[src/rtl/lifo_stack_pkg.sv]
// Shared types for the LIFO stack: request decode and occupancy width helper.
// No logic, no latency.
// No flow control.
package stack_pkg;

    // Encoding matches {push, pop} so a plain cast decodes the request pair.
    typedef enum logic [1:0] {
        OP_NONE = 2'b00,
        OP_POP  = 2'b01,
        OP_PUSH = 2'b10,
        OP_SWAP = 2'b11
    } stack_op_t;

    function automatic int cnt_w(input int depth);
        return $clog2(depth + 1);
    endfunction

endpackage

[src/rtl/lifo_stack_if.sv]
// Request/status bundle between the controller (master) and the stack (slave).
// No latency of its own.
// Strobe-only requests, no back-pressure.
interface lifo_stack_if #(
    parameter int WIDTH = 12,
    parameter int DEPTH = 8
);
    import stack_pkg::*;

    localparam int CW = cnt_w(DEPTH);

    logic [WIDTH-1:0] in;
    logic             push;
    logic             pop;
    logic             clear;
    logic [WIDTH-1:0] out;
    logic             out_valid;
    logic [WIDTH-1:0] top;
    logic [CW-1:0]    count;
    logic             empty;
    logic             full;
    logic             overflow;
    logic             underflow;

    modport master (
        output in, push, pop, clear,
        input  out, out_valid, top, count, empty, full, overflow, underflow
    );

    modport slave (
        input  in, push, pop, clear,
        output out, out_valid, top, count, empty, full, overflow, underflow
    );

endinterface

[src/rtl/lifo_stack_mem.sv]
// WIDTH x DEPTH register array, one synchronous write port, one async read port.
// Write visible on the read port the cycle after the write edge.
// No flow control; contents are not reset.
module stack_mem #(
    parameter int WIDTH = 12,
    parameter int DEPTH = 8,
    parameter int AW    = $clog2(DEPTH)
) (
    input  logic             clk,
    input  logic             we,
    input  logic [AW-1:0]    waddr,
    input  logic [WIDTH-1:0] wdata,
    input  logic [AW-1:0]    raddr,
    output logic [WIDTH-1:0] rdata
);

    logic [WIDTH-1:0] mem [DEPTH];

    always_ff @(posedge clk) begin
        if (we) begin
            mem[waddr] <= wdata;
        end
    end

    assign rdata = mem[raddr];

endmodule

[src/rtl/lifo_stack.sv]
// Parametrised LIFO stack over a circular register array (top/bottom pointers).
// Pop data and status registered, one-cycle latency; top peek is register-only.
// No back-pressure: one push/pop/replace per clock at any rate, full policy by OVERWRITE.
module lifo_stack #(
    parameter int WIDTH     = 12,
    parameter int DEPTH     = 8,
    parameter int OVERWRITE = 0
) (
    input  logic         clk,
    input  logic         rst,
    lifo_stack_if.slave  bus
);
    import stack_pkg::*;

    localparam int              CW       = cnt_w(DEPTH);
    localparam int              PW       = $clog2(DEPTH);
    localparam logic [PW-1:0]   PTR_LAST = PW'(DEPTH - 1);
    localparam logic [CW-1:0]   CNT_FULL = CW'(DEPTH);

    // wr_ptr is the next free slot; the live top sits one below it.
    logic [PW-1:0]    wr_ptr;
    logic [PW-1:0]    bot_ptr;
    logic [PW-1:0]    top_ptr;
    logic [CW-1:0]    count_q;
    logic [WIDTH-1:0] top_dat;
    logic [WIDTH-1:0] out_q;
    logic             out_vld_q;
    logic             ovf_q;
    logic             unf_q;
    logic             is_empty;
    logic             is_full;
    logic             mem_we;
    logic [PW-1:0]    mem_waddr;
    stack_op_t        op;

    function automatic logic [PW-1:0] ptr_inc(input logic [PW-1:0] p);
        return (p == PTR_LAST) ? '0 : p + 1'b1;
    endfunction

    function automatic logic [PW-1:0] ptr_dec(input logic [PW-1:0] p);
        return (p == '0) ? PTR_LAST : p - 1'b1;
    endfunction

    assign op       = stack_op_t'({bus.push, bus.pop});
    assign top_ptr  = ptr_dec(wr_ptr);
    assign is_empty = (count_q == '0);
    assign is_full  = (count_q == CNT_FULL);

    always_comb begin
        mem_we    = 1'b0;
        mem_waddr = wr_ptr;
        if (!rst && !bus.clear) begin
            case (op)
                OP_PUSH: begin
                    if (!is_full) begin
                        mem_we = 1'b1;
                    end else if (OVERWRITE != 0) begin
                        // When full the free slot is the oldest entry's slot.
                        mem_we    = 1'b1;
                        mem_waddr = bot_ptr;
                    end
                end
                OP_SWAP: begin
                    if (!is_empty) begin
                        mem_we    = 1'b1;
                        mem_waddr = top_ptr;
                    end
                end
                default: ;
            endcase
        end
    end

    stack_mem #(
        .WIDTH (WIDTH),
        .DEPTH (DEPTH),
        .AW    (PW)
    ) u_mem (
        .clk   (clk),
        .we    (mem_we),
        .waddr (mem_waddr),
        .wdata (bus.in),
        .raddr (top_ptr),
        .rdata (top_dat)
    );

    always_ff @(posedge clk) begin
        if (rst) begin
            wr_ptr    <= '0;
            bot_ptr   <= '0;
            count_q   <= '0;
            out_q     <= '0;
            out_vld_q <= 1'b0;
            ovf_q     <= 1'b0;
            unf_q     <= 1'b0;
        end else if (bus.clear) begin
            wr_ptr    <= '0;
            bot_ptr   <= '0;
            count_q   <= '0;
            out_vld_q <= 1'b0;
            ovf_q     <= 1'b0;
            unf_q     <= 1'b0;
        end else begin
            out_vld_q <= 1'b0;
            ovf_q     <= 1'b0;
            unf_q     <= 1'b0;
            case (op)
                OP_PUSH: begin
                    if (!is_full) begin
                        wr_ptr  <= ptr_inc(wr_ptr);
                        count_q <= count_q + 1'b1;
                    end else begin
                        ovf_q <= 1'b1;
                        if (OVERWRITE != 0) begin
                            wr_ptr  <= ptr_inc(wr_ptr);
                            bot_ptr <= ptr_inc(bot_ptr);
                        end
                    end
                end
                OP_POP: begin
                    if (!is_empty) begin
                        out_q     <= top_dat;
                        out_vld_q <= 1'b1;
                        wr_ptr    <= top_ptr;
                        count_q   <= count_q - 1'b1;
                    end else begin
                        unf_q <= 1'b1;
                    end
                end
                OP_SWAP: begin
                    // Empty replace-top degenerates to a pass-through.
                    out_q     <= is_empty ? bus.in : top_dat;
                    out_vld_q <= 1'b1;
                end
                default: ;
            endcase
        end
    end

    assign bus.out       = out_q;
    assign bus.out_valid = out_vld_q;
    assign bus.top       = is_empty ? '0 : top_dat;
    assign bus.count     = count_q;
    assign bus.empty     = is_empty;
    assign bus.full      = is_full;
    assign bus.overflow  = ovf_q;
    assign bus.underflow = unf_q;

    a_count_range: assert property (@(posedge clk) disable iff (rst)
        count_q <= CNT_FULL);
    a_full_ptrs: assert property (@(posedge clk) disable iff (rst)
        is_full |-> (wr_ptr == bot_ptr));

endmodule

[src/flat_wrapper.sv]
// flat-port wrapper written by rule: the top's interface ports become plain ports
module lifo_stack_flat import stack_pkg::*;
#(
    parameter int WIDTH     = 12,
    parameter int DEPTH     = 8,
    parameter int OVERWRITE = 0
)
  (clk, rst, bus_in, bus_push, bus_pop, bus_clear, bus_out, bus_out_valid, bus_top, bus_count, bus_empty, bus_full, bus_overflow, bus_underflow);
  lifo_stack_if #(.WIDTH(WIDTH), .DEPTH(DEPTH)) bus_i ();
  input  logic clk;
  input  logic rst;
  input wire logic [$bits(bus_i.in)-1:0] bus_in;
  input wire logic [$bits(bus_i.push)-1:0] bus_push;
  input wire logic [$bits(bus_i.pop)-1:0] bus_pop;
  input wire logic [$bits(bus_i.clear)-1:0] bus_clear;
  output wire logic [$bits(bus_i.out)-1:0] bus_out;
  output wire logic [$bits(bus_i.out_valid)-1:0] bus_out_valid;
  output wire logic [$bits(bus_i.top)-1:0] bus_top;
  output wire logic [$bits(bus_i.count)-1:0] bus_count;
  output wire logic [$bits(bus_i.empty)-1:0] bus_empty;
  output wire logic [$bits(bus_i.full)-1:0] bus_full;
  output wire logic [$bits(bus_i.overflow)-1:0] bus_overflow;
  output wire logic [$bits(bus_i.underflow)-1:0] bus_underflow;
  assign bus_i.in = bus_in;
  assign bus_i.push = bus_push;
  assign bus_i.pop = bus_pop;
  assign bus_i.clear = bus_clear;
  assign bus_out = bus_i.out;
  assign bus_out_valid = bus_i.out_valid;
  assign bus_top = bus_i.top;
  assign bus_count = bus_i.count;
  assign bus_empty = bus_i.empty;
  assign bus_full = bus_i.full;
  assign bus_overflow = bus_i.overflow;
  assign bus_underflow = bus_i.underflow;
  lifo_stack #(.WIDTH(WIDTH), .DEPTH(DEPTH), .OVERWRITE(OVERWRITE)) u_core (.clk(clk), .rst(rst), .bus(bus_i));
endmodule
[config.mk]
export PLATFORM = ihp-sg13g2
export DESIGN_NAME = lifo_stack_flat
export DESIGN_NICKNAME = d
export VERILOG_FILES = /design/src/rtl/lifo_stack_pkg.sv /design/src/rtl/lifo_stack_if.sv /design/src/rtl/lifo_stack_mem.sv /design/src/rtl/lifo_stack.sv /design/src/flat_wrapper.sv
export SDC_FILE = /design/constraint.sdc
export NUM_CORES = 1
export LEC_CHECK = 0
export CAP_MARGIN = 20
export CORE_ASPECT_RATIO = 1.5
export CORE_MARGIN = 17
export CORE_UTILIZATION = 60
export DETAILED_ROUTE_END_ITERATION = 6
export DONT_BUFFER_PORTS = 1
export GPL_ROUTABILITY_DRIVEN = 0
export HOLD_SLACK_MARGIN = 0.12
export MAX_ROUTING_LAYER = Metal4
export PLACE_DENSITY_LB_ADDON = 0.08
export SETUP_SLACK_MARGIN = 0.4
export SYNTH_ARGS = -nofsm -noshare
export SYNTH_HDL_FRONTEND = slang
export SYNTH_HIERARCHICAL = 1
export SYNTH_SLANG_ARGS = --single-unit
[constraint.sdc]
create_clock -name clk -period 2.1 [get_ports clk]
set_input_delay 0.315 -clock clk [delete_from_list [all_inputs] [get_ports clk]]
set_output_delay 0.315 -clock clk [all_outputs]
set_load 0.01 [all_outputs]
* After elaboration in Yosys (flattened, before gate mapping)
Memories as Yosys holds them, arrays and structs flattened. Index checks and enable logic that the tools add are counted.
Word-level totals: register bits 22, word-level logic and storage cells 57, output and inout bits 33, memories kept 1, input bits 17, bits in writable memories 96
Memories:
- u_core.u_mem.mem | words 8, width 12, read ports 1, clocked after Yosys merged registers in 0, write ports 1, RTL line lifo_stack_mem.sv:17 | logic [WIDTH-1:0] mem [DEPTH];
Cells by class: equal/unequal tests 7, muxes and demuxes 23, reductions and logical operators 13, bitwise logic cells 3, $add $sub $neg 4
Operator list (count):
- two-way mux 12 bit | 3
- case mux 12 bit (2 select lines) | 1
- two-way mux 3 bit | 6
- two-way mux 4 bit | 2
- case mux 4 bit (2 select lines) | 1
- two-way mux 1 bit | 7
- case mux 3 bit (2 select lines) | 1
- AND reduction 3 bit | 2
- OR reduction 3 bit | 2
- adder 4 x 1 -> 4 bit (second input constant) | 1
- == test 2 bit (second input constant) | 2
- == test 4 bit (second input constant) | 1
- logical NOT 4 bit | 1
- != test 2 bit (second input constant) | 2
- case mux 1 bit (2 select lines) | 2
- nonzero test 2 bit | 2
- subtractor 4 x 1 -> 4 bit (second input constant) | 1
- adder 3 x 1 -> 3 bit (second input constant) | 1
- == test 3 bit (second input constant) | 1
- logical NOT 3 bit | 1
- NOT 1 bit | 3
- subtractor 3 x 1 -> 3 bit (second input constant) | 1
- == test 2 x 1 -> 1 bit (second input constant) | 1
- logical NOT 1 bit | 2
- 3 further kinds | 3

* Logic depth before layout (Yosys ltp)
Gate-level depths: netlist (run 1).
depth in word-level cells 6, depth in mapped cells 9, mapped depth without buffers 7

* Hierarchy
The synthesis (run 1) kept the hierarchy.
Modules (own cells, without submodules):
- stack_mem | area each 7990.6 um^2, seq. area each 4702.9 um^2, cells each 258, instances 1
- lifo_stack | area each 2705.2 um^2, seq. area each 1077.8 um^2, cells each 172, instances 1

* Worst setup path before layout (run 1)
OpenSTA, ideal clock, no wires.
path kind register -> register, from register u_core.count_q[0] (netlist: u_core/bus.count[0]), to memory u_core.u_mem.mem[3][10], stages on the path, launching flop included 10, path buffers 2, period minus slack after synthesis 1.586 ns, required time 1.978 ns, setup time 0.122 ns, path slack 0.514 ns, arrival 1.464 ns, cell sequence dfrbpq_1 > or4_1 > buf_8 > nand4_1 > nor2_1 > xor2_1 > nand2b_1 > nor2_2 > buf_4 > mux2_1
On the way: elaborated cells between the ends (all ways) 11, those cells by class 1 x eq/ne; 9 x mux; 1 x reduce/logical
RTL lines:
- from (decl) | RTL line lifo_stack.sv:24 | logic [CW-1:0] count_q;
- from (signal assigned) | RTL line lifo_stack.sv:111 | count_q <= count_q + 1'b1;
- from (signal assigned) | RTL line lifo_stack.sv:125 | count_q <= count_q - 1'b1;
- logical NOT 4 bit | RTL line lifo_stack.sv:46 | assign is_empty = (count_q == '0);
- two-way mux 3 bit | RTL line lifo_stack.sv:64 | if (!is_empty) begin
- two-way mux 3 bit | RTL line lifo_stack.sv:53 | case (op)
- two-way mux 3 bit | RTL line lifo_stack.sv:52 | if (!rst && !bus.clear) begin
- via u_core.mem_waddr[1] | RTL line lifo_stack.sv:33 | logic [PW-1:0] mem_waddr;
- to (decl) | RTL line lifo_stack_mem.sv:17
The timed path passes the listed nets, and every way through them passes these cells.

* Worst setup path in the final report (run 1)
from register u_core.wr_ptr[1], to output port bus_top[7]
On the way: cells in the longest elaborated chain, start to end 4, elaborated cells between the ends (all ways) 5, those cells by class 1 x add/sub; 2 x mux; 1 x reduce/logical; 1 x memory
RTL lines:
- from (decl) | RTL line lifo_stack.sv:21 | logic [PW-1:0] wr_ptr;
- from (signal assigned) | RTL line lifo_stack.sv:110 | wr_ptr <= ptr_inc(wr_ptr);
- from (signal assigned) | RTL line lifo_stack.sv:115 | wr_ptr <= ptr_inc(wr_ptr);
- from (signal assigned) | RTL line lifo_stack.sv:124 | wr_ptr <= top_ptr;
- subtractor 3 x 1 -> 3 bit / logical NOT 3 bit (equally long branches) | RTL line lifo_stack.sv:41 | return (p == '0) ? PTR_LAST : p - 1'b1;
- two-way mux 3 bit (*) | RTL line lifo_stack.sv:41
- via u_core.top_ptr[2] | RTL line lifo_stack.sv:23 | logic [PW-1:0] top_ptr;
- memory read (8 x 12 bit) (*)
- via u_core.top_dat[7] | RTL line lifo_stack.sv:25 | logic [WIDTH-1:0] top_dat;
- two-way mux 12 bit (*) | RTL line lifo_stack.sv:142 | assign bus.top = is_empty ? '0 : top_dat;
- to (decl) | RTL line flat_wrapper.sv:18 | output wire logic [$bits(bus_i.top)-1:0] bus_top;
The timed path passes the listed nets; every way through them passes the cells marked *.

==> results.json, run 1 <==
{
  "finalSetupViolCount": 0,
  "topRoutingLayerUsed": "Metal4",
  "drcViolationCount": 0,
  "stdcell_count": 658,
  "ant_nets": 0,
  "drtIter0Drc": 307,
  "finalClockSkew_ps": 4.851,
  "period_share": 0.8967,
  "syn_avg_cell_area_sq_um": 24.87,
  "design_area_sq_mm": 0.01367,
  "critPathArrivalTime_ps": 1570,
  "num-fill-cells": 574,
  "syn_area_sq_mm": 0.01070,
  "dp_cells": 553,
  "p_leak_nw": 348.8,
  "clock_path_buffers": 3,
  "grt_max_degree": 19,
  "comb_power_share": 0.047,
  "pre_cts_ws_ps": 272.7,
  "ys_warn_count": 5,
  "wl_metal4_um": 703,
  "postLayoutCoreUtil": 0.7936,
  "clk_latency_ps": 360,
  "coreArea_sq_mm": 0.01722,
  "grt_pass1_vias": 4031,
  "n_antenna_cell": 0,
  "final_layout_size_suffix_gt1_frac": 0.1687,
  "setup_ws_ps": 216.9,
  "fin_total_pwr_mw": 6.745,
  "worst-path-max-fanout": 8,
  "place_area_sq_mm": 0.01144,
  "vdd_drop_max_v": 0.003902,
  "hold_viol_final": 0,
  "grt_antenna_before_repair": 0,
  "status": "complete, but fails checks",
  "synth_cell_types": 33,
  "via_count": 4043,
  "cts-root-buf": "buf_8",
  "swShare": 0.1611,
  "final_common_cell": "tiehi",
  "layout_common_cells": "tiehi (118), dfrbpq_1 (114), mux2_1 (109)",
  "initial_core_util": 0.6210,
  "crit_required_ps": 1780,
  "cts-htree-levels": 5,
  "fin_nets": 667,
  "nWellTaps": 0,
  "wire_per_inst_um": 30.55,
  "path_class": "flip-flop to primary output",
  "cts_sinks": 118,
  "p_sw_mw": 1.087,
  "cap_violations": 0,
  "hold_path.class": "primary input to flip-flop",
  "cp-end-kind": "primary output",
  "grt_pass1_wl_um": 30360,
  "cellPowerDensity_mw_per_mm2": 493.5,
  "yosysSeqAreaShare": 0.5405,
  "worst_slew_pin_slew_ps": 263.4,
  "max-slew-margin-rel": 0.8949,
  "p_int_mw": 5.658,
  "tns_ps": 0,
  "die_h_um": 197.5,
  "start_kind": "flip-flop",
  "hpwl_um": 13450,
  "die_w_um": 143.0,
  "violations": "max-fanout violations",
  "wirelength_um": 20100,
  "vias_per_cell": 6.144,
  "rsz0062_at_grt": "true",
  "max_freq_mhz": 531.1,
  "overflow": 0,
  "whs_ps": 144.6,
  "synth_cells": 430,
  "drv_slew": 0,
  "fin_crit_ps": 1883,
  "place.port_buffers": 0,
  "grt_use_total": 0.1345,
  "synth-seq-cells": 118,
  "io_pins": 50,
  "wl_metal3_um": 8312,
  "first_pass_iters": 4,
  "dieArea_sq_mm": 0.02825,
  "clkPwrFrac": 0.469,
  "cts_made_buffers": 49,
  "cts.clk_slew.worst_paths_ps": 20,
  "drv_fanout": 1,
  "rows": 42,
  "wl_metal2_um": 11080,
  "cts_tree": "built",
  "syn_to_final_growth_pct": 27.79,
  "seqPwrFrac": 0.483
}
[cells in the mapped netlist]
library cell / instances / share of area
or2_1: 3 / 0.0025
mux4_1: 24 / 0.085
mux2_1: 112 / 0.19
and3_1: 3 / 0.0036
nand2b_2: 3 / 0.0041
o21ai_1: 25 / 0.021
nor2_2: 7 / 0.0071
nor3_2: 1 / 0.0015
or4_1: 1 / 0.0014
buf_2: 5 / 0.0042
nor2_1: 11 / 0.0075
a21o_1: 1 / 0.0012
nand4_1: 1 / 0.0010
a22oi_1: 3 / 0.0030
a221oi_1: 13 / 0.018
buf_16: 1 / 0.0042
inv_1: 18 / 0.0092
and2_1: 15 / 0.013
inv_16: 1 / 0.0032
tiehi: 2 / 0.0014
nand3b_1: 12 / 0.014
dfrbpq_1: 118 / 0.54
nor2b_1: 3 / 0.0025
xor2_1: 4 / 0.0054
nand2b_1: 4 / 0.0034
buf_8: 12 / 0.026
a21oi_1: 1 / 0.00085
xnor2_1: 4 / 0.0054
buf_1: 6 / 0.0041
nand2_2: 1 / 0.0010
buf_4: 4 / 0.0054
nor3_1: 6 / 0.0051
nand2_1: 5 / 0.0034
[cell type report]
class	instances	area [sq um]	area share
Clock buffer	49	1504	0.1100
Clock inverter	10	54.43	0.003982
Inverter	19	132.5	0.009691
Multi-Input combinational cell	263	4326	0.3165
Sequential cell	118	5788	0.4235
Tie cell	118	856.4	0.06266
Timing Repair Buffer	81	1007	0.07368
[critical path, stage by stage (launching register included)]
cell and delay (ps):
dfrbpq_2 190, nor2_2 70, xor2_1 160, buf_1 130, buf_8 90, buf_16 80
mux4_1 240, mux2_1 140, and2_2 100
[final timing paths]
kind / startpoint / endpoint / slack [ps] / cells past startpoint
hold / removal: bus_push / u_core/bus.underflow / 140 / 2
setup reg to reg: u_core/bus.count[0] / u_core/u_mem/mem[2][6] / 420 / 9
setup / recovery: u_core/wr_ptr[1] / bus_top[7] / 220 / 8
hold reg to reg: u_core/u_mem/mem[0][5] / u_core/u_mem/mem[0][5] / 320 / 1
[power by group through the flow]
| stage | logic (mW) | clock network, mW | registers [mW] |
|---|---|---|---|
| 2_1_floorplan | 0.239 | 0 | 3.26 |
| 3_3_place_gp | 0.251 | 0 | 3.28 |
| 3_5_place_dp | 0.257 | 0 | 3.28 |
| 4_1_cts | 0.308 | 3.17 | 3.26 |
| 5_1_grt | 0.343 | 3.30 | 3.27 |
| 6_report | 0.319 | 3.17 | 3.26 |
[cells by family (layout without fill, tap and decap cells)]
kind of cell | after synthesis | in the layout | synth area share
other | 2 | 118 | 0.001357
XOR/XNOR | 8 | 8 | 0.01086
buffers and inverters | 47 | 159 | 0.05683
flip-flops | 118 | 118 | 0.5405
AO/OA/AOI/OAI | 43 | 43 | 0.04393
AND/OR/NAND/NOR | 76 | 76 | 0.07108
multiplexers | 136 | 136 | 0.2755
[repair_timing]
action,in CTS,in global routing
pin swaps,4,4
gates resized for setup,25,11
endpoints found under the hold margin,99,0
endpoints found under the setup margin,72,100
hold buffers,16,0
setup buffers,22,8
[state kept, by name, summed over array words and instances (netlist names)]
name and cells:
u_core/bus.count 4, u_core/bus.out 12, u_core/bus.out_valid 1, u_core/bus.overflow 1, u_core/bus.underflow 1, u_core/u_mem/mem 96, u_core/wr_ptr 3
[per-layer routing]
layer   vias to the layer above  GRT usage
Metal5                        -          -
Metal4                        0   0.001584
Metal3                      107     0.1415
Metal2                     1920     0.2588
Metal1                     2016          -
Note: power is estimated with default switching activity, not from simulation.
==> run 2: changes to the inputs <==
--- a/config.mk
+++ b/config.mk
@@ -8,7 +8,7 @@
 export CAP_MARGIN = 20
 export CORE_ASPECT_RATIO = 1.5
 export CORE_MARGIN = 17
-export CORE_UTILIZATION = 60
+export CORE_UTILIZATION = 25
 export DETAILED_ROUTE_END_ITERATION = 6
 export DONT_BUFFER_PORTS = 1
 export GPL_ROUTABILITY_DRIVEN = 0
@@ -18,5 +18,4 @@
 export SETUP_SLACK_MARGIN = 0.4
 export SYNTH_ARGS = -nofsm -noshare
 export SYNTH_HDL_FRONTEND = slang
-export SYNTH_HIERARCHICAL = 1
 export SYNTH_SLANG_ARGS = --single-unit
==> run 2 against run 1 <==
Compared with the run above: the flow still finishes with violations (max-fanout violations); sequential power rose by 1%; synthesized area fell by 0.93%; non-clock buffer count rose by 44; clock skew rose by 4.9 ps; highest routed layer unchanged; flip-flop and latch count did not move; hold slack improved by 67 ps; cell count rose by 13%; synthesized cell count rose by 15%; critical path type is now flip-flop to flip-flop.
==> results.json, run 2 <==
{
  "status": "complete, but fails checks",
  "violations": "max-fanout violations",
  "crit_required_ps": 2350,
  "drtIter0Drc": 228,
  "via_count": 4319,
  "min_to": "u_core.bus.out[11]",
  "cts-root-buf": "buf_8",
  "rsz0062_at_grt": "true",
  "final_common_cell": "mux2_1",
  "fin_crit_ps": 1658,
  "finalSetupViolCount": 0,
  "syn_avg_cell_area_sq_um": 21.41,
  "place_area_sq_mm": 0.01125,
  "place.port_buffers": 0,
  "synth_commonest_cells": "mux2_1 (123), dfrbpq_1 (118), nor2_1 (44)",
  "coreArea_sq_mm": 0.04179,
  "yosysMostFrequentCell": "mux2_1",
  "synth_cells": 495,
  "max-slew-margin-rel": 0.8741,
  "synth_top_cell_by_area": "dfrbpq_1",
  "stdcell_count": 746,
  "cts.clk_slew.worst_paths_ps": 20,
  "r2r_setup_slack_ps": 440,
  "wirelength_um": 25630,
  "wire_per_inst_um": 34.36,
  "layout_common_cells": "mux2_1 (122), tiehi (118), dfrbpq_1 (113)",
  "rows": 66,
  "clkPwrFrac": 0.461,
  "ant_nets": 0,
  "crit_chain": "buf_8 -> buf_8 -> mux2_1 -> a221oi_1 -> a21oi_2 -> buf_1 -> buf_1 -> buf_1 -> buf_1 -> buf_1 -> buf_1 -> buf_1 -> buf_1 -> nor3_2 -> o21ai_1",
  "synth-seq-cells": 118,
  "clk_latency_ps": 370,
  "num-fill-cells": 2713,
  "vdd_drop_max_v": 0.005867,
  "seqPwrFrac": 0.477,
  "critPathArrivalTime_ps": 1910,
  "largest_reg_flops": 96,
  "drv_fanout": 1,
  "hold_start": "bus_in[11]",
  "synth_ff_type": "dfrbpq_1",
  "regToRegEndpoint": "u_core.bus.out[2]",
  "synth_top_cell_area_share": 0.5456,
  "r2r_start": "u_core.wr_ptr[1]",
  "drv_slew": 0,
  "n_antenna_cell": 0,
  "worst_slew_pin_slew_ps": 315.7,
  "grt_max_degree": 17,
  "cp_top_family": "buffers and inverters",
  "io_pins": 50,
  "dp_cells": 607,
  "path_buf_inv": 10,
  "crit_path_max_incr_delay_ps": 210,
  "die_h_um": 286.1,
  "synth_area_leaders": "dfrbpq_1 (55%), mux2_1 (21%), nor2_1 (3.0%)",
  "design_area_sq_mm": 0.01403,
  "p_int_mw": 5.725,
  "dieArea_sq_mm": 0.05783,
  "finalClockSkew_ps": 9.703,
  "die_w_um": 202.1,
  "critPathSlowestCell": "dfrbpq_2",
  "min_delay_path_depth": 3,
  "cellPowerDensity_mw_per_mm2": 493.0,
  "setup_ws_ps": 441.8,
  "grt_pass1_vias": 4536,
  "cts_tree": "built",
  "grt_pass1_wl_um": 36270,
  "clock_path_buffers": 3,
  "hpwl_um": 18250,
  "drcViolationCount": 0,
  "ys_warn_count": 1,
  "syn_area_sq_mm": 0.01060,
  "period_share": 0.7896,
  "vias_per_cell": 5.790,
  "cap_violations": 0,
  "synth_cell_types": 36,
  "path_class": "flip-flop to flip-flop",
  "p_leak_nw": 1823,
  "worst-path-max-fanout": 6,
  "initial_core_util": 0.2535,
  "max_freq_mhz": 603.1,
  "grt_use_total": 0.08204,
  "cp-end-kind": "flip-flop",
  "top_register": "u_core.u_mem.mem",
  "swShare": 0.1717,
  "start_kind": "flip-flop",
  "hold_viol_final": 0,
  "ff2ff_path_depth": 15,
  "comb_power_share": 0.062,
  "p_sw_mw": 1.187,
  "overflow": 0,
  "timing.critical_path.mode_cell": "buf_1",
  "tns_ps": 0,
  "pre_cts_ws_ps": 349.2,
  "cts_sinks": 118,
  "syn_to_final_growth_pct": 32.36,
  "hold_path.class": "primary input to flip-flop",
  "first_pass_iters": 4,
  "fin_nets": 755,
  "nWellTaps": 0,
  "grt_antenna_before_repair": 0,
  "final_layout_size_suffix_gt1_frac": 0.1971,
  "yosysSeqAreaShare": 0.5456,
  "cts-htree-levels": 5,
  "cts_made_buffers": 49
}
==> run 2: cell count changes after synthesis, moves of 8 or more <==
cell	change
nand2_1	+8
inv_1	-12
and2_1	-10
buf_1	+19
a22oi_1	+21
nand3b_1	-12
nor2_1	+33
a21oi_1	+13
mux4_1	-22
mux2_1	+11
==> run 2: area by class of cell <==
| class | count | area [sq um] | area share |
|---|---|---|---|
| inverter | 7 | 50.80 | 0.003622 |
| timing repair buffer | 125 | 1393 | 0.09935 |
| clock inverter | 10 | 54.43 | 0.003881 |
| tie | 118 | 856.4 | 0.06106 |
| sequential | 118 | 5790 | 0.4128 |
| clock buffer | 49 | 1504 | 0.1072 |
| multi-input combinational | 319 | 4376 | 0.3120 |
==> run 2: how the worst max path moves through the flow <==
| stage | end | startpoint | slack, ps | cells past startpoint |
|---|---|---|---|---|
| 2_1_floorplan | u_core.u_mem.mem[0][10] | u_core.bus.count[1] | 810 | 10 |
| 3_3_place_gp | bus_top[8] | u_core.wr_ptr[2] | 340 | 7 |
| 3_5_place_dp | u_core.u_mem.mem[4][4] | u_core.bus.count[0] | 350 | 7 |
| 4_1_cts | bus_top[0] | u_core.wr_ptr[1] | 390 | 7 |
| 5_1_grt | bus_top[0] | u_core.wr_ptr[1] | 350 | 7 |
| 6_report | u_core.bus.out[2] | u_core.wr_ptr[1] | 440 | 15 |
==> run 2: what timing repair did <==
| item | CTS | global route |
|---|---|---|
| setup endpoints to repair | 38 | 40 |
| setup buffers | 29 | 22 |
| resized for setup | 66 | 30 |
| pin swaps | 9 | 14 |
| hold endpoints to repair | 108 | 5 |
| hold buffers | 18 | 3 |
==> run 2: worst register-to-register path, delay by kind of cell (launching register included) <==
kind | cells | stage delay (ps)
AOI/OAI and AO/OA | 3 | 370
muxes | 1 | 160
buffers and inverters | 10 | 680
and+or+nand+nor | 1 | 120
DFF | 1 | 210
==> run 2: metrics by stage <==
stage / utilization / hold slack [ps] / total power [mW]
after floorplan: - / 287.4 / 3.550
after global placement: 0.2692 / 307.5 / 3.624
after detailed placement: 0.2692 / 310.3 / 3.624
after CTS: 0.3256 / 129.2 / 6.917
after global routing: 0.3356 / 173.9 / 7.140
final: 0.3356 / 212.0 / 6.914
==> run 2: kinds of logic after synthesis <==
| kind of cell | after synthesis | share of synthesized area |
|---|---|---|
| buffers and inverters | 57 | 0.05771 |
| XOR/XNOR | 5 | 0.006850 |
| flip-flops | 118 | 0.5456 |
| multiplexers | 125 | 0.2178 |
| AND/OR/NAND/NOR | 112 | 0.09350 |
| other | 1 | 0.0006850 |
| AO/OA/AOI/OAI | 77 | 0.07783 |
==> run 2: per-layer routing <==
layer   wire, um  share of wire  track usage
Metal3     10360           0.40      0.08553
Metal5         0              0            -
Metal4       636          0.025     0.001089
Metal2     14630           0.57       0.1584
==> run 2: power by group through the flow <==
stage | clock [mW] | combinational [mW] | sequential [mW]
floorplan | 0 | 0.254 | 3.30
global placement | 0 | 0.300 | 3.32
detailed placement | 0 | 0.300 | 3.32
CTS | 3.22 | 0.392 | 3.30
global route | 3.36 | 0.474 | 3.31
finish | 3.19 | 0.429 | 3.30
==> run 3: changes to the inputs <==
==> constraint.sdc (replaced) <==
create_clock -name clk -period 1.45 [get_ports clk]
set_input_delay 0.2175 -clock clk [delete_from_list [all_inputs] [get_ports clk]]
set_output_delay 0.2175 -clock clk [all_outputs]
set_load 0.01 [all_outputs]
==> run 3 against run 2 <==
Compared with the run above: the run ends with max-fanout violations, negative setup slack unresolved; final area is 3.3% higher; critical path depth is 7 lower; utilization is 1.1 points higher; sequential power is 45% higher; non-clock buffer count is 1 higher.
==> results.json, run 3 (same netlist as run 2, synthesis figures left out) <==
{
  "status": "complete, but fails checks",
  "violations": "max-fanout violations, negative setup slack",
  "stdcell_count": 747,
  "rsz0062_at_grt": "true",
  "p_leak_nw": 1810,
  "drv_slew": 0,
  "clock_path_buffers": 3,
  "cp-end-kind": "primary output",
  "p_sw_mw": 1.723,
  "dieArea_sq_mm": 0.05783,
  "layout_common_cells": "mux2_1 (122), tiehi (118), dfrbpq_1 (112)",
  "first_pass_iters": 4,
  "dp_cells": 632,
  "crit_required_ps": 1230,
  "design_area_sq_mm": 0.01449,
  "place.port_buffers": 0,
  "grt_pass1_vias": 4652,
  "n_antenna_cell": 0,
  "clk_latency_ps": 370,
  "rows": 66,
  "whs_ps": 61.98,
  "max-slew-margin-rel": 0.8922,
  "cts_made_buffers": 49,
  "drv_fanout": 1,
  "period_share": 1.092,
  "initial_core_util": 0.2535,
  "io_pins": 50,
  "vdd_drop_max_v": 0.009828,
  "syn_to_final_growth_pct": 36.71,
  "fin_crit_ps": 1583,
  "ctsHoldBuffers": 15,
  "clkPwrFrac": 0.461,
  "cts-root-buf": "buf_8",
  "grt_pass1_wl_um": 36510,
  "finalClockSkew_ps": 5.036,
  "seqPwrFrac": 0.477,
  "largest_reg_flops": 96,
  "fin_total_pwr_mw": 10.02,
  "place_area_sq_mm": 0.01155,
  "hold_path.class": "primary input to flip-flop",
  "hpwl_um": 18110,
  "top_register": "u_core.u_mem.mem",
  "cts_tree": "built",
  "cellPowerDensity_mw_per_mm2": 691.9,
  "vias_per_cell": 5.771,
  "final_layout_size_suffix_gt1_frac": 0.2383,
  "cap_violations": 0,
  "cts_sinks": 118,
  "die_h_um": 286.1,
  "p_int_mw": 8.298,
  "worst_slew_pin_slew_ps": 270.3,
  "min_delay_path_depth": 2,
  "overflow": 0,
  "r2r_start": "u_core.bus.count[1]",
  "wirelength_um": 25450,
  "drtIter0Drc": 201,
  "hold_start": "bus_clear",
  "swShare": 0.1719,
  "cts-htree-levels": 5,
  "worst-path-max-fanout": 8,
  "nWellTaps": 0,
  "comb_power_share": 0.062,
  "coreArea_sq_mm": 0.04179,
  "start_kind": "flip-flop",
  "max_freq_mhz": 631.7,
  "setup_ws_ps": -133.0,
  "grt_antenna_before_repair": 0,
  "grt_max_degree": 17,
  "final_common_cell": "mux2_1",
  "finalSetupViolCount": 12,
  "grt_use_total": 0.08145,
  "wire_per_inst_um": 34.07,
  "via_count": 4311,
  "die_w_um": 202.1,
  "critPathArrivalTime_ps": 1370,
  "fin_nets": 756,
  "drcViolationCount": 0,
  "ant_nets": 0,
  "hold_viol_final": 0,
  "crit_start": "u_core.wr_ptr[1]",
  "cts.clk_slew.worst_paths_ps": 30,
  "ff2ff_path_depth": 8,
  "path_class": "flip-flop to primary output",
  "tns_ps": -1091
}
[run 3: worst max-delay path: stages, from the launching register on]
cell and delay (ps):
dfrbpq_2 220, buf_8 110, nor2_2 110, buf_8 110, a221oi_1 80, a21oi_1 120, buf_4 130, nor2_2 40
nor2_2 80
[run 3: cell type report]
type	count	area [sq um]
tie	118	856.4
sequential	118	5792
clock inverter	10	54.43
inverter	7	50.80
timing repair buffer	126	1856
fill	2666	27310
clock buffer	49	1504
multi-input combinational	319	4373
[run 3: repair_timing]
item / CTS / global route
hold endpoints to repair: 112 / 2
setup endpoints to repair: 127 / 132
pin swaps: 19 / 16
setup buffers: 18 / 11
resized for setup: 115 / 20
gates cloned: 0 / 0
[run 3: stage by stage]
stage | utilization | worst slack (ps)
final | 0.3466 | -133.0
after floorplan | - | 203.9
after global routing | 0.3466 | -274.3
after CTS | 0.3382 | -175.7
after detailed placement | 0.2762 | 28.53
after global placement | 0.2762 | 22.33
[run 3: path summary, 6_finish.rpt]
| path | slack (ps) | endpoint |
|---|---|---|
| min | 60 | u_core.bus.count[3] |
| max reg2reg | 100 | u_core.u_mem.mem[0][8] |
| max | -130 | bus_top[3] |
| min reg2reg | 310 | u_core.bus.out[9] |
[run 3: metal layers]
metal / up-vias / global-route usage / wire (um)
Metal1: 2238 / - / -
Metal2: 2010 / 0.1597 / 15180
Metal3: 63 / 0.08342 / 9820
Metal4: 0 / 0.0006225 / 452
Metal5: - / - / 0
[run 3: power by group through the flow]
stage / Combinational [mW] / Sequential (mW) / Clock (mW)
2_1_floorplan: 0.382 / 4.78 / 0
3_3_place_gp: 0.458 / 4.81 / 0
3_5_place_dp: 0.458 / 4.81 / 0
4_1_cts: 0.601 / 4.78 / 4.67
5_1_grt: 0.692 / 4.79 / 4.86
6_report: 0.623 / 4.78 / 4.62
